### src/rtl/perfmon_pkg.sv
// Shared types and encodings for the W-stage performance monitor.
package perfmon_pkg;

    typedef enum logic {
        IDLE  = 1'b0,
        COUNT = 1'b1
    } pm_state_t;

    localparam logic [5:0] OP_PM_CYC = 6'b111111;
    localparam logic [5:0] OP_PM_INS = 6'b111110;

    localparam logic PM_CYC = 1'b1;
    localparam logic PM_INS = 1'b0;

endpackage

### src/rtl/pm_sat_counter.sv
// Saturating up-counter; sat pulses when an increment is attempted at the maximum value.
module pm_sat_counter #(
    parameter int CNT_W = 32
) (
    input  logic             clk,
    input  logic             reset,
    input  logic             clr,
    input  logic             inc,
    output logic [CNT_W-1:0] count,
    output logic             sat
);

    localparam logic [CNT_W-1:0] CNT_MAX = '1;

    logic at_max;

    assign at_max = (count == CNT_MAX);
    assign sat    = inc && !clr && at_max;

    // Clear wins over increment; at the maximum the value simply holds.
    always_ff @(posedge clk) begin
        if (!reset) begin
            count <= '0;
        end else if (clr) begin
            count <= '0;
        end else if (inc && !at_max) begin
            count <= count + 1'b1;
        end
    end

endmodule

### src/rtl/perfmon_unit.sv
// Perfmon FSM: arms a cycle/instruction counter on one perfmon instruction and
// returns the count through the writeback mux on the next.
module perfmon_unit
    import perfmon_pkg::*;
#(
    parameter int CNT_W = 32
) (
    input  logic             clk,
    input  logic             reset,
    input  logic             perfmon_enW,
    input  logic             perfmon_typeW,
    input  logic             instr_retW,
    output logic             pm_wb_sel,
    output logic [CNT_W-1:0] pm_wb_data,
    output logic             pm_busy,
    output logic             pm_mode,
    output logic             pm_ovf
);

    pm_state_t        state;
    pm_state_t        next_state;
    logic             cnt_clr;
    logic             cnt_inc;
    logic             cnt_sat;
    logic [CNT_W-1:0] count;

    pm_sat_counter #(.CNT_W(CNT_W)) u_counter (
        .clk   (clk),
        .reset (reset),
        .clr   (cnt_clr),
        .inc   (cnt_inc),
        .count (count),
        .sat   (cnt_sat)
    );

    always_ff @(posedge clk) begin
        if (!reset) begin
            state <= IDLE;
        end else begin
            state <= next_state;
        end
    end

    // A matching type stops the measurement; a differing type restarts it in place.
    always_comb begin
        next_state = state;
        case (state)
            IDLE:    if (perfmon_enW) next_state = COUNT;
            COUNT:   if (perfmon_enW && (perfmon_typeW == pm_mode)) next_state = IDLE;
            default: next_state = IDLE;
        endcase
    end

    // Start/stop cycles are never counted, so increments only happen with no perfmon in W.
    always_comb begin
        pm_wb_sel  = perfmon_enW;
        pm_wb_data = '0;
        cnt_clr    = 1'b0;
        cnt_inc    = 1'b0;
        if (state == COUNT) begin
            if (perfmon_enW) begin
                pm_wb_data = count;
                cnt_clr    = (perfmon_typeW != pm_mode);
            end else begin
                cnt_inc = (pm_mode == PM_CYC) || instr_retW;
            end
        end else begin
            cnt_clr = perfmon_enW;
        end
    end

    always_ff @(posedge clk) begin
        if (!reset) begin
            pm_mode <= PM_INS;
            pm_ovf  <= 1'b0;
        end else if (cnt_clr) begin
            pm_mode <= perfmon_typeW;
            pm_ovf  <= 1'b0;
        end else if (cnt_sat) begin
            pm_ovf  <= 1'b1;
        end
    end

    assign pm_busy = (state == COUNT);

endmodule

### config.mk
export PLATFORM = asap7
export DESIGN_NAME = perfmon_unit
export DESIGN_NICKNAME = d
export VERILOG_FILES = /design/src/rtl/perfmon_pkg.sv /design/src/rtl/pm_sat_counter.sv /design/src/rtl/perfmon_unit.sv
export SDC_FILE = /design/constraint.sdc
export NUM_CORES = 1
export LEC_CHECK = 0
export ABC_CLOCK_PERIOD_IN_PS = 250
export BUFFER_PORTS_ARGS = -buffer_cell BUFx2_ASAP7_75t_R
export CORE_MARGIN = 3
export CORE_UTILIZATION = 45
export CORNER = BC
export CTS_CLUSTER_DIAMETER = 8
export DETAILED_ROUTE_END_ITERATION = 8
export PLACE_DENSITY_LB_ADDON = 0.25
export SKIP_LAST_GASP = 1
export SYNTH_ARGS = -nofsm -noshare
export SYNTH_HDL_FRONTEND = slang
export SYNTH_HIERARCHICAL = 1
export SYNTH_MINIMUM_KEEP_SIZE = 0
export SYNTH_SLANG_ARGS = --single-unit
export TNS_END_PERCENT = 30
### constraint.sdc
# times in ps, capacitances in fF
create_clock -name clk -period 250 [get_ports clk]
set_clock_uncertainty 10 [all_clocks]
set_input_delay 50 -clock clk [delete_from_list [all_inputs] [get_ports clk]]
set_output_delay 50 -clock clk [all_outputs]
set_load 5 [all_outputs]
==> results_dict.tcl, run 1 <==
set metrics [dict create \
    post_cts.repair.setup_buffers 0 \
    reg2reg_slack_ps 19 \
    syn-num-nets 265 \
    cts_tree "done" \
    min_to "pm_ovf$_SDFFE_PP0P_" \
    outcome "finished clean" \
    p_total_w 0.0003677 \
    drc 0 \
    cap_violations 0 \
    seqCellArea_um2 10.21 \
    worstMarginPinSlew_ps 72.33 \
    yosysWarnings 33 \
    gp_congestion 0.5637 \
    hp-start "reset" \
    hold_viol 0 \
    finalNonFillerCells 385 \
    place_area_um2 37.28 \
    die_area_um2 204.5 \
    gr-total-overflow 0 \
    vias_per_cell 6.792 \
    drt_wl_total_um 752 \
    synth-seq-cells 35 \
    startpoint_type "flop" \
    drt_first_pass_iters 4 \
    gr-usage-all-layers 0.04332 \
    required_ps 190 \
    finalSetupViolCount 0 \
    multiInputGateArea_um2 17.50 \
    die_h_um 14.30 \
    cts_buffers 5 \
    grt_start_max_net_pins 36 \
    critPathMaxFanout 34 \
    r2r_end "u_counter/count[31]$_SDFFE_PP0P_" \
    detail-route-antenna-nets 0 \
    cts_buffer_depth 2 \
    ir_drop_mv 2.227 \
    clk_pin_slew_ps 24 \
    clockRootBuffer "BUFx2" \
    avgRoutedWirePerCell_um 1.953 \
    fin_nets 331 \
    syn_avg_cell_area_um2 0.1193 \
    drive_above_1_share 0.3609 \
    fin_setup_tns_ps 0 \
    dp.cells 377 \
    syn-cell-area_um2 31.01 \
    finish.instance_area_um2 37.98 \
    core_area_um2 64.69 \
    chipWidth_um 14.30 \
    grt_pass1_vias 2418 \
    yosysSeqAreaShare 0.3291 \
    grt_pass1_wl_mm 1.179 \
    finalCritPeriodShare 0.9335 \
    holdPathStages 3 \
    clock_sinks 35 \
    syn_inst 260 \
    cp-end-kind "output pin" \
    worstRegToRegCells 6 \
    final.min_clock_period_ps 233.4 \
    portBuffers 40 \
    leakage_nw 25.45 \
    vias 2615 \
    rsz0062_at_grt "no" \
    first_iter_violations 84 \
    nFillCells 357 \
    area_growth_pct 22.47 \
    htree_num_levels 2 \
    pin_count 41 \
    clock_latency_ps 38 \
    fmax_ghz 4.285 \
    start_util 0.4794 \
    r2r_start "u_counter/count[2]$_SDFFE_PP0P_" \
    rows 29 \
    num_antenna_cells 0 \
    critical_path_class "flop to output pin" \
    dp_hpwl_um 592.8 \
    power_density_mw_per_mm2 9682 \
    final_max_slew_viol_count 0 \
    slew_headroom 0.7740 \
    synth.distinct_cells 31 \
    hold_class "input port to flop" \
    worstPathArrival_ps 173 \
]
-- report_power, final --
part / internal (W) / total [W] / switching (W)
logic: 0.0000101 / 0.0000330 / 0.0000229
clock network: 0.0000512 / 0.000123 / 0.0000717
registers: 0.000211 / 0.000212 / 0.00000126
total: 0.000272 / 0.000368 / 0.0000959
-- cell families after synthesis --
group,share of synthesized area
XOR/XNOR,0.005642
AO/OA/AOI/OAI,0.2064
flip-flops,0.3291
buffers and inverters,0.1067
AND/OR/NAND/NOR,0.3521
-- synth_stat cells (all sizes together) --
library cell | number | area [µm²]
OA21 | 3 | 0.3062
AND4 | 5 | 0.5249
AO21 | 7 | 0.6124
NAND2 | 4 | 0.3499
AND2 | 2 | 0.1750
AOI21 | 6 | 0.6998
AND3 | 41 | 3.587
OA211 | 14 | 1.633
NOR2 | 9 | 0.7873
INV | 41 | 1.823
BUF | 17 | 1.487
AOI221 | 2 | 0.4082
OR5 | 2 | 0.2333
DFFHQN | 35 | 10.21
XNOR2 | 1 | 0.1750
AO31 | 2 | 0.4666
OR2 | 6 | 0.5540
AOI211 | 7 | 1.225
OAI21 | 9 | 1.050
NOR3 | 2 | 0.3208
OR4 | 25 | 2.581
OR3 | 20 | 1.808
-- routing by layer --
layer / vias to the layer above / GRT usage / wire length (µm)
M2: 1370 / 0.09276 / 290
M5: 0 / 0.009808 / 16
M6: 0 / 0 / 0
M7: - / 0 / 0
M4: 26 / 0.02348 / 93
M1: 1057 / - / -
M3: 162 / 0.08374 / 352
-- layout make-up --
| cell class | instances | area share |
|---|---|---|
| clock buffer | 8 | 0.01766 |
| inverter | 41 | 0.04798 |
| sequential | 35 | 0.2687 |
| multi-input combinational | 167 | 0.4607 |
| tap | 58 | 0.04453 |
| timing repair buffer | 76 | 0.1605 |
-- registers in the layout, indices dropped and copies added, names as in the netlist --
signal	cells
u_counter/count	32
pm_ovf	1
pm_busy	1
pm_mode	1
-- how the worst max path moves through the flow --
stage                                     from                                to  slack, ps  depth (start not counted)
after floorplan           pm_mode$_SDFFE_PN0P_  u_counter/count[31]$_SDFFE_PP0P_         11                          7
after global placement             perfmon_enW  u_counter/count[31]$_SDFFE_PP0P_         11                          8
after detailed placement           perfmon_enW  u_counter/count[31]$_SDFFE_PP0P_          9                          8
after CTS                   pm_busy$_SDFF_PN0_                    pm_wb_data[11]          9                          4
after global routing        pm_busy$_SDFF_PN0_                    pm_wb_data[25]          9                          4
final                       pm_busy$_SDFF_PN0_                    pm_wb_data[22]         17                          4
-- critical path, cell delays in order (launching register included) --
cell	delay, ps
DFFHQNx1	47
INVx2	9
BUFx4f	30
AND3x1	24
BUFx2	20
-- metrics by stage --
stage,hold slack [ps],utilization,setup WS (ps)
after floorplan,26.72,-,11.13
after global placement,29.86,0.5763,10.93
after detailed placement,30.32,0.5763,9.283
after CTS,13.58,0.5867,9.236
after global routing,13.92,0.5871,8.597
final,15.30,0.5871,16.63
-- placed cells by master (no fill, tap or decap) --
| master | synthesis | final |
|---|---|---|
| AND2x2 | 2 | 2 |
| AND3x1 | 41 | 41 |
| AND4x1 | 4 | 4 |
| AND4x2 | 1 | 1 |
| AO21x1 | 7 | 7 |
| AO31x2 | 2 | 2 |
| AOI211x1 | 7 | 7 |
| AOI21x1 | 6 | 6 |
| AOI221x1 | 2 | 2 |
| BUFx2 | 10 | 46 |
| BUFx3 | 4 | 35 |
| BUFx4f | 1 | 3 |
| DFFHQNx1 | 35 | 35 |
| INVx1 | 39 | 39 |
| INVx2 | 2 | 2 |
| NAND2x1 | 4 | 4 |
| NOR2x1 | 9 | 9 |
| NOR3x1 | 2 | 2 |
| OA211x2 | 14 | 14 |
| OA21x2 | 3 | 3 |
| OAI21x1 | 9 | 9 |
| OR2x2 | 5 | 5 |
| OR2x4 | 1 | 1 |
| OR3x1 | 18 | 18 |
| OR3x2 | 1 | 1 |
| OR3x4 | 1 | 1 |
| OR4x1 | 23 | 23 |
| OR4x2 | 2 | 2 |
| OR5x1 | 2 | 2 |
| XNOR2x1 | 1 | 1 |
-- repair_timing --
item                       in CTS  in global routing
hold buffers                    0                  0
setup endpoints to repair       0                  1
resized for setup               0                  1
Note: power is estimated with default switching activity, not from simulation.
==> inputs of run 2 (changes only) <==
==> constraint.sdc (replaced) <==
# times in ps, capacitances in fF
create_clock -name clk -period 250 [get_ports clk]
set_clock_uncertainty 10 [all_clocks]
set_input_delay 0 -clock clk [delete_from_list [all_inputs] [get_ports clk]]
set_output_delay 0 -clock clk [all_outputs]
set_load 5 [all_outputs]
==> results_dict.tcl, run 2 (synthesis results as in run 1) <==
set metrics [dict create \
    outcome "finished clean" \
    post_cts_resized 0 \
    drt_wl_total_um 751 \
    worstMarginPinSlew_ps 97.49 \
    cts_buffers 5 \
    cp-end-kind "flop" \
    worstRegToRegCells 7 \
    drive_above_1_share 0.3448 \
    crit_path_max_incr_delay_ps 46 \
    clockRootBuffer "BUFx2" \
    drt_first_pass_iters 4 \
    clk_pin_slew_ps 24 \
    fin_nets 325 \
    pin_count 41 \
    critPathMaxFanout 6 \
    postLayoutCoreUtil 0.5731 \
    detail-route-antenna-nets 0 \
    critical_path_class "flop to flop" \
    rsz0062_at_grt "no" \
    cts_tree "done" \
    cp_common_cell "OR4x1" \
    leakage_nw 23.60 \
    finalSetupViolCount 0 \
    clock_latency_ps 38 \
    critPathBufInv 2 \
    fin_setup_tns_ps 0 \
    num_antenna_cells 0 \
    hp-start "reset" \
    finalCritPeriodShare 0.9371 \
    ctsHoldBuffers 8 \
    die_area_um2 204.5 \
    drc 0 \
    holdPathStages 4 \
    chipWidth_um 14.30 \
    hold_class "input port to flop" \
    rows 29 \
    startpoint_type "flop" \
    required_ps 268 \
    clock_sinks 35 \
    vias 2594 \
    power_density_mw_per_mm2 9336 \
    grt_pass1_vias 2409 \
    critPathSlowestCell "DFFHQNx1" \
    path_cells "INVx2 > OA211x2 > INVx1 > OR4x1 > OR4x1 > OR3x1 > AOI21x1" \
    post_cts.repair.setup_buffers 0 \
    grt_start_max_net_pins 36 \
    gr-usage-all-layers 0.04367 \
    area_growth_pct 19.56 \
    dr_wl_m3_um 352 \
    startpoint "pm_busy$_SDFF_PN0_" \
    vias_per_cell 6.881 \
    cap_violations 0 \
    finish.instance_area_um2 37.08 \
    final_cell_mix "54 x BUFx2, 41 x AND3x1, 39 x INVx1, 35 x DFFHQNx1, 23 x OR4x1" \
    grt_pass1_wl_mm 1.191 \
    wl_m2_um 283 \
    top_register "u_counter/count" \
    slew_headroom 0.6953 \
    final.min_clock_period_ps 234.3 \
    htree_num_levels 2 \
    final_common_cell "BUFx2" \
    gr-total-overflow 0 \
    gp_congestion 0.5490 \
    place_area_um2 36.06 \
    dp_hpwl_um 578 \
    final_max_slew_viol_count 0 \
    cts_buffer_depth 2 \
    fmax_ghz 4.269 \
    ir_drop_mv 2.178 \
    wl_m4_um 93 \
    avgRoutedWirePerCell_um 1.992 \
    start_util 0.4794 \
    first_iter_violations 68 \
    cp_num_cells 7 \
    core_area_um2 64.69 \
    worstPathArrival_ps 252 \
    largest_reg_flops 32 \
    r2r_start "pm_busy$_SDFF_PN0_" \
    crit_family "simple AND/OR/NAND/NOR gates" \
    die_h_um 14.30 \
    hold_viol 0 \
    portBuffers 40 \
]
## run 2: cell count changes in the layout (fill, tap and decap cells not counted), sizes merged
cell  delta
BUF      -8
## run 2: area by class of cell
type                       count  area (µm²)
fill                         369       27.61
inverter                      41       1.823
clock buffer                   6      0.4374
sequential                    35       10.21
multi-input combinational    167       17.50
tap                           58       1.691
timing repair buffer          70       5.424
## run 2: where the power goes
group | total [W] | switching, W | leakage [nW] | internal (W)
registers | 0.000212 | 0.000000938 | 5.76 | 0.000211
logic | 0.0000345 | 0.0000236 | 17.6 | 0.0000109
clock network | 0.000100 | 0.0000679 | 0.261 | 0.0000322
total | 0.000346 | 0.0000925 | 23.6 | 0.000254
## run 2: worst register-to-register path, delay by kind of cell (launching register included)
family          cells  stage delay, ps
compound gates      2              36
buf+inv             2              27
flops               1              46
simple gates        3             105
## run 2: metal layers
metal,global-route usage,vias up,part of all wire
M1,-,1044,-
M2,0.09086,1363,0.38
M3,0.08489,162,0.47
M4,0.02329,25,0.12
M5,0.01269,0,0.028
M6,0,0,0
M7,0,-,0
## run 2: path summary, 6_finish.rpt
kind | end | slack, ps
max | u_counter/count[31]$_SDFFE_PP0P_ | 16
min reg2reg | u_counter/count[21]$_SDFFE_PP0P_ | 31
max reg2reg | u_counter/count[31]$_SDFFE_PP0P_ | 16
min | pm_busy$_SDFF_PN0_ | 2
## run 2: through the flow
step	setup WS, ps	hold slack, ps	instances	total power (W)
global route	7.179	1.092	377	0.0003533
finish	15.74	1.855	377	0.0003461
global placement	23.09	7.280	363	0.0002520
CTS	16.26	1.436	377	0.0003455
floorplan	11.13	-10.93	260	0.0002471
detailed placement	20.50	7.963	363	0.0002523
==> inputs of run 3 (changes only) <==
--- a/config.mk
+++ b/config.mk
@@ -7,6 +7,7 @@
 export LEC_CHECK = 0
 export ABC_CLOCK_PERIOD_IN_PS = 250
 export BUFFER_PORTS_ARGS = -buffer_cell BUFx2_ASAP7_75t_R
+export CORE_ASPECT_RATIO = 1.5
 export CORE_MARGIN = 3
 export CORE_UTILIZATION = 45
 export CORNER = BC
==> results_dict.tcl, run 3 (synthesis results as in run 1) <==
set metrics [dict create \
    hold_viol 0 \
    rsz0062_at_grt "no" \
    drc 0 \
    finalSetupViolCount 0 \
    dp_hpwl_um 582.3 \
    vias 2554 \
    fin_setup_tns_ps 0 \
    largest_reg_flops 32 \
    cp-end-kind "flop" \
    hp-start "reset" \
    clockRootBuffer "BUFx2" \
    gr-usage-all-layers 0.04354 \
    gp_congestion 0.5077 \
    gr-total-overflow 0 \
    drt_wl_total_um 751 \
    vias_per_cell 6.433 \
    die_h_um 16.17 \
    slew_headroom 0.7086 \
    worstPathArrival_ps 256 \
    finalNonFillerCells 397 \
    fin_nets 329 \
    place_area_um2 36.93 \
    htree_num_levels 2 \
    ctsHoldBuffers 8 \
    cts_tree "done" \
    chipWidth_um 12.78 \
    setup_ws_ps 11.89 \
    final_common_cell "BUFx2" \
    cap_violations 0 \
    grt_pass1_wl_mm 1.183 \
    leakage_nw 24.67 \
    cts_buffers 5 \
    drive_above_1_share 0.3569 \
    first_iter_violations 54 \
    post_cts_resized 0 \
    critical_path_class "flop to flop" \
    startpoint "pm_mode$_SDFFE_PN0P_" \
    area_growth_pct 23.13 \
    clock_sinks 35 \
    worstMarginPinSlew_ps 93.23 \
    avgRoutedWirePerCell_um 1.892 \
    hold_class "input port to flop" \
    detail-route-antenna-nets 0 \
    reg2reg_slack_ps 12 \
    final_max_slew_viol_count 0 \
    clock_latency_ps 38 \
    critPathMaxFanout 5 \
    ir_drop_mv 2.200 \
    portBuffers 40 \
    num_antenna_cells 0 \
    startpoint_type "flop" \
    final.min_clock_period_ps 238.1 \
    dp.cells 381 \
    grt_pass1_vias 2475 \
    core_area_um2 65.61 \
    die_area_um2 206.6 \
    place_ws_ps 13.60 \
    fmax_ghz 4.200 \
    finalCritPeriodShare 0.9524 \
    cts_buffer_depth 2 \
    holdPathStages 4 \
    grt_start_max_net_pins 36 \
    worstRegToRegCells 7 \
    post_cts.repair.setup_buffers 0 \
    finish.instance_area_um2 38.19 \
    start_util 0.4727 \
    top_register "u_counter/count" \
    required_ps 268 \
    final_cell_mix "54 x BUFx2, 41 x AND3x1, 39 x INVx1, 35 x DFFHQNx1, 24 x BUFx3" \
    rows 36 \
    drt_first_pass_iters 4 \
    clk_pin_slew_ps 24 \
    power_density_mw_per_mm2 9641 \
    outcome "finished clean" \
    r2r_start "pm_mode$_SDFFE_PN0P_" \
    pin_count 41 \
]
-- run 3: cell count changes in the layout (fill, tap and decap cells not counted), sizes merged --
cell	previous run	this run
BUF	76	82
-- run 3: final timing paths --
kind / to
setup / recovery: u_counter/count[31]$_SDFFE_PP0P_
hold / removal: pm_busy$_SDFF_PN0_
setup reg to reg: u_counter/count[31]$_SDFFE_PP0P_
hold reg to reg: u_counter/count[21]$_SDFFE_PP0P_
-- run 3: stage by stage --
step                      total power [W]  hold WS (ps)    util
final                           0.0003681         1.670  0.5820
after detailed placement        0.0002516         7.632  0.5629
after CTS                       0.0003692        0.9893  0.5820
after global placement          0.0002515         7.383  0.5629
after floorplan                 0.0002471        -10.93       -
after global routing            0.0003760        0.3375  0.5820
-- run 3: area by class of cell --
cell class,count,area [µm²]
Sequential cell,35,10.21
Clock buffer,8,0.6707
Tap cell,72,2.100
Inverter,41,1.823
Fill cell,386,27.43
Timing Repair Buffer,74,5.890
Multi-Input combinational cell,167,17.50
-- run 3: where the power goes --
group / leakage [nW] / internal [W] / switching (W)
registers: 5.76 / 0.000211 / 0.00000129
logic: 18.5 / 0.0000103 / 0.0000229
clock network: 0.435 / 0.0000512 / 0.0000718
total: 24.7 / 0.000272 / 0.0000960
-- run 3: routing by layer --
metal / vias to the layer above / GRT usage / wire [µm]
M5: 0 / 0.01342 / 28
M1: 1053 / - / -
M6: 0 / 0 / 0
M7: - / 0 / 0
M4: 29 / 0.02006 / 73
M2: 1348 / 0.07966 / 251
M3: 124 / 0.09658 / 397
-- run 3: critical path: stages, from the launching register on --
cell and delay (ps):
DFFHQNx1 49, INVx1 12, OA211x2 27, INVx1 16, OR4x1 39, OR4x1 37, OR3x1 26, AOI21x1 10
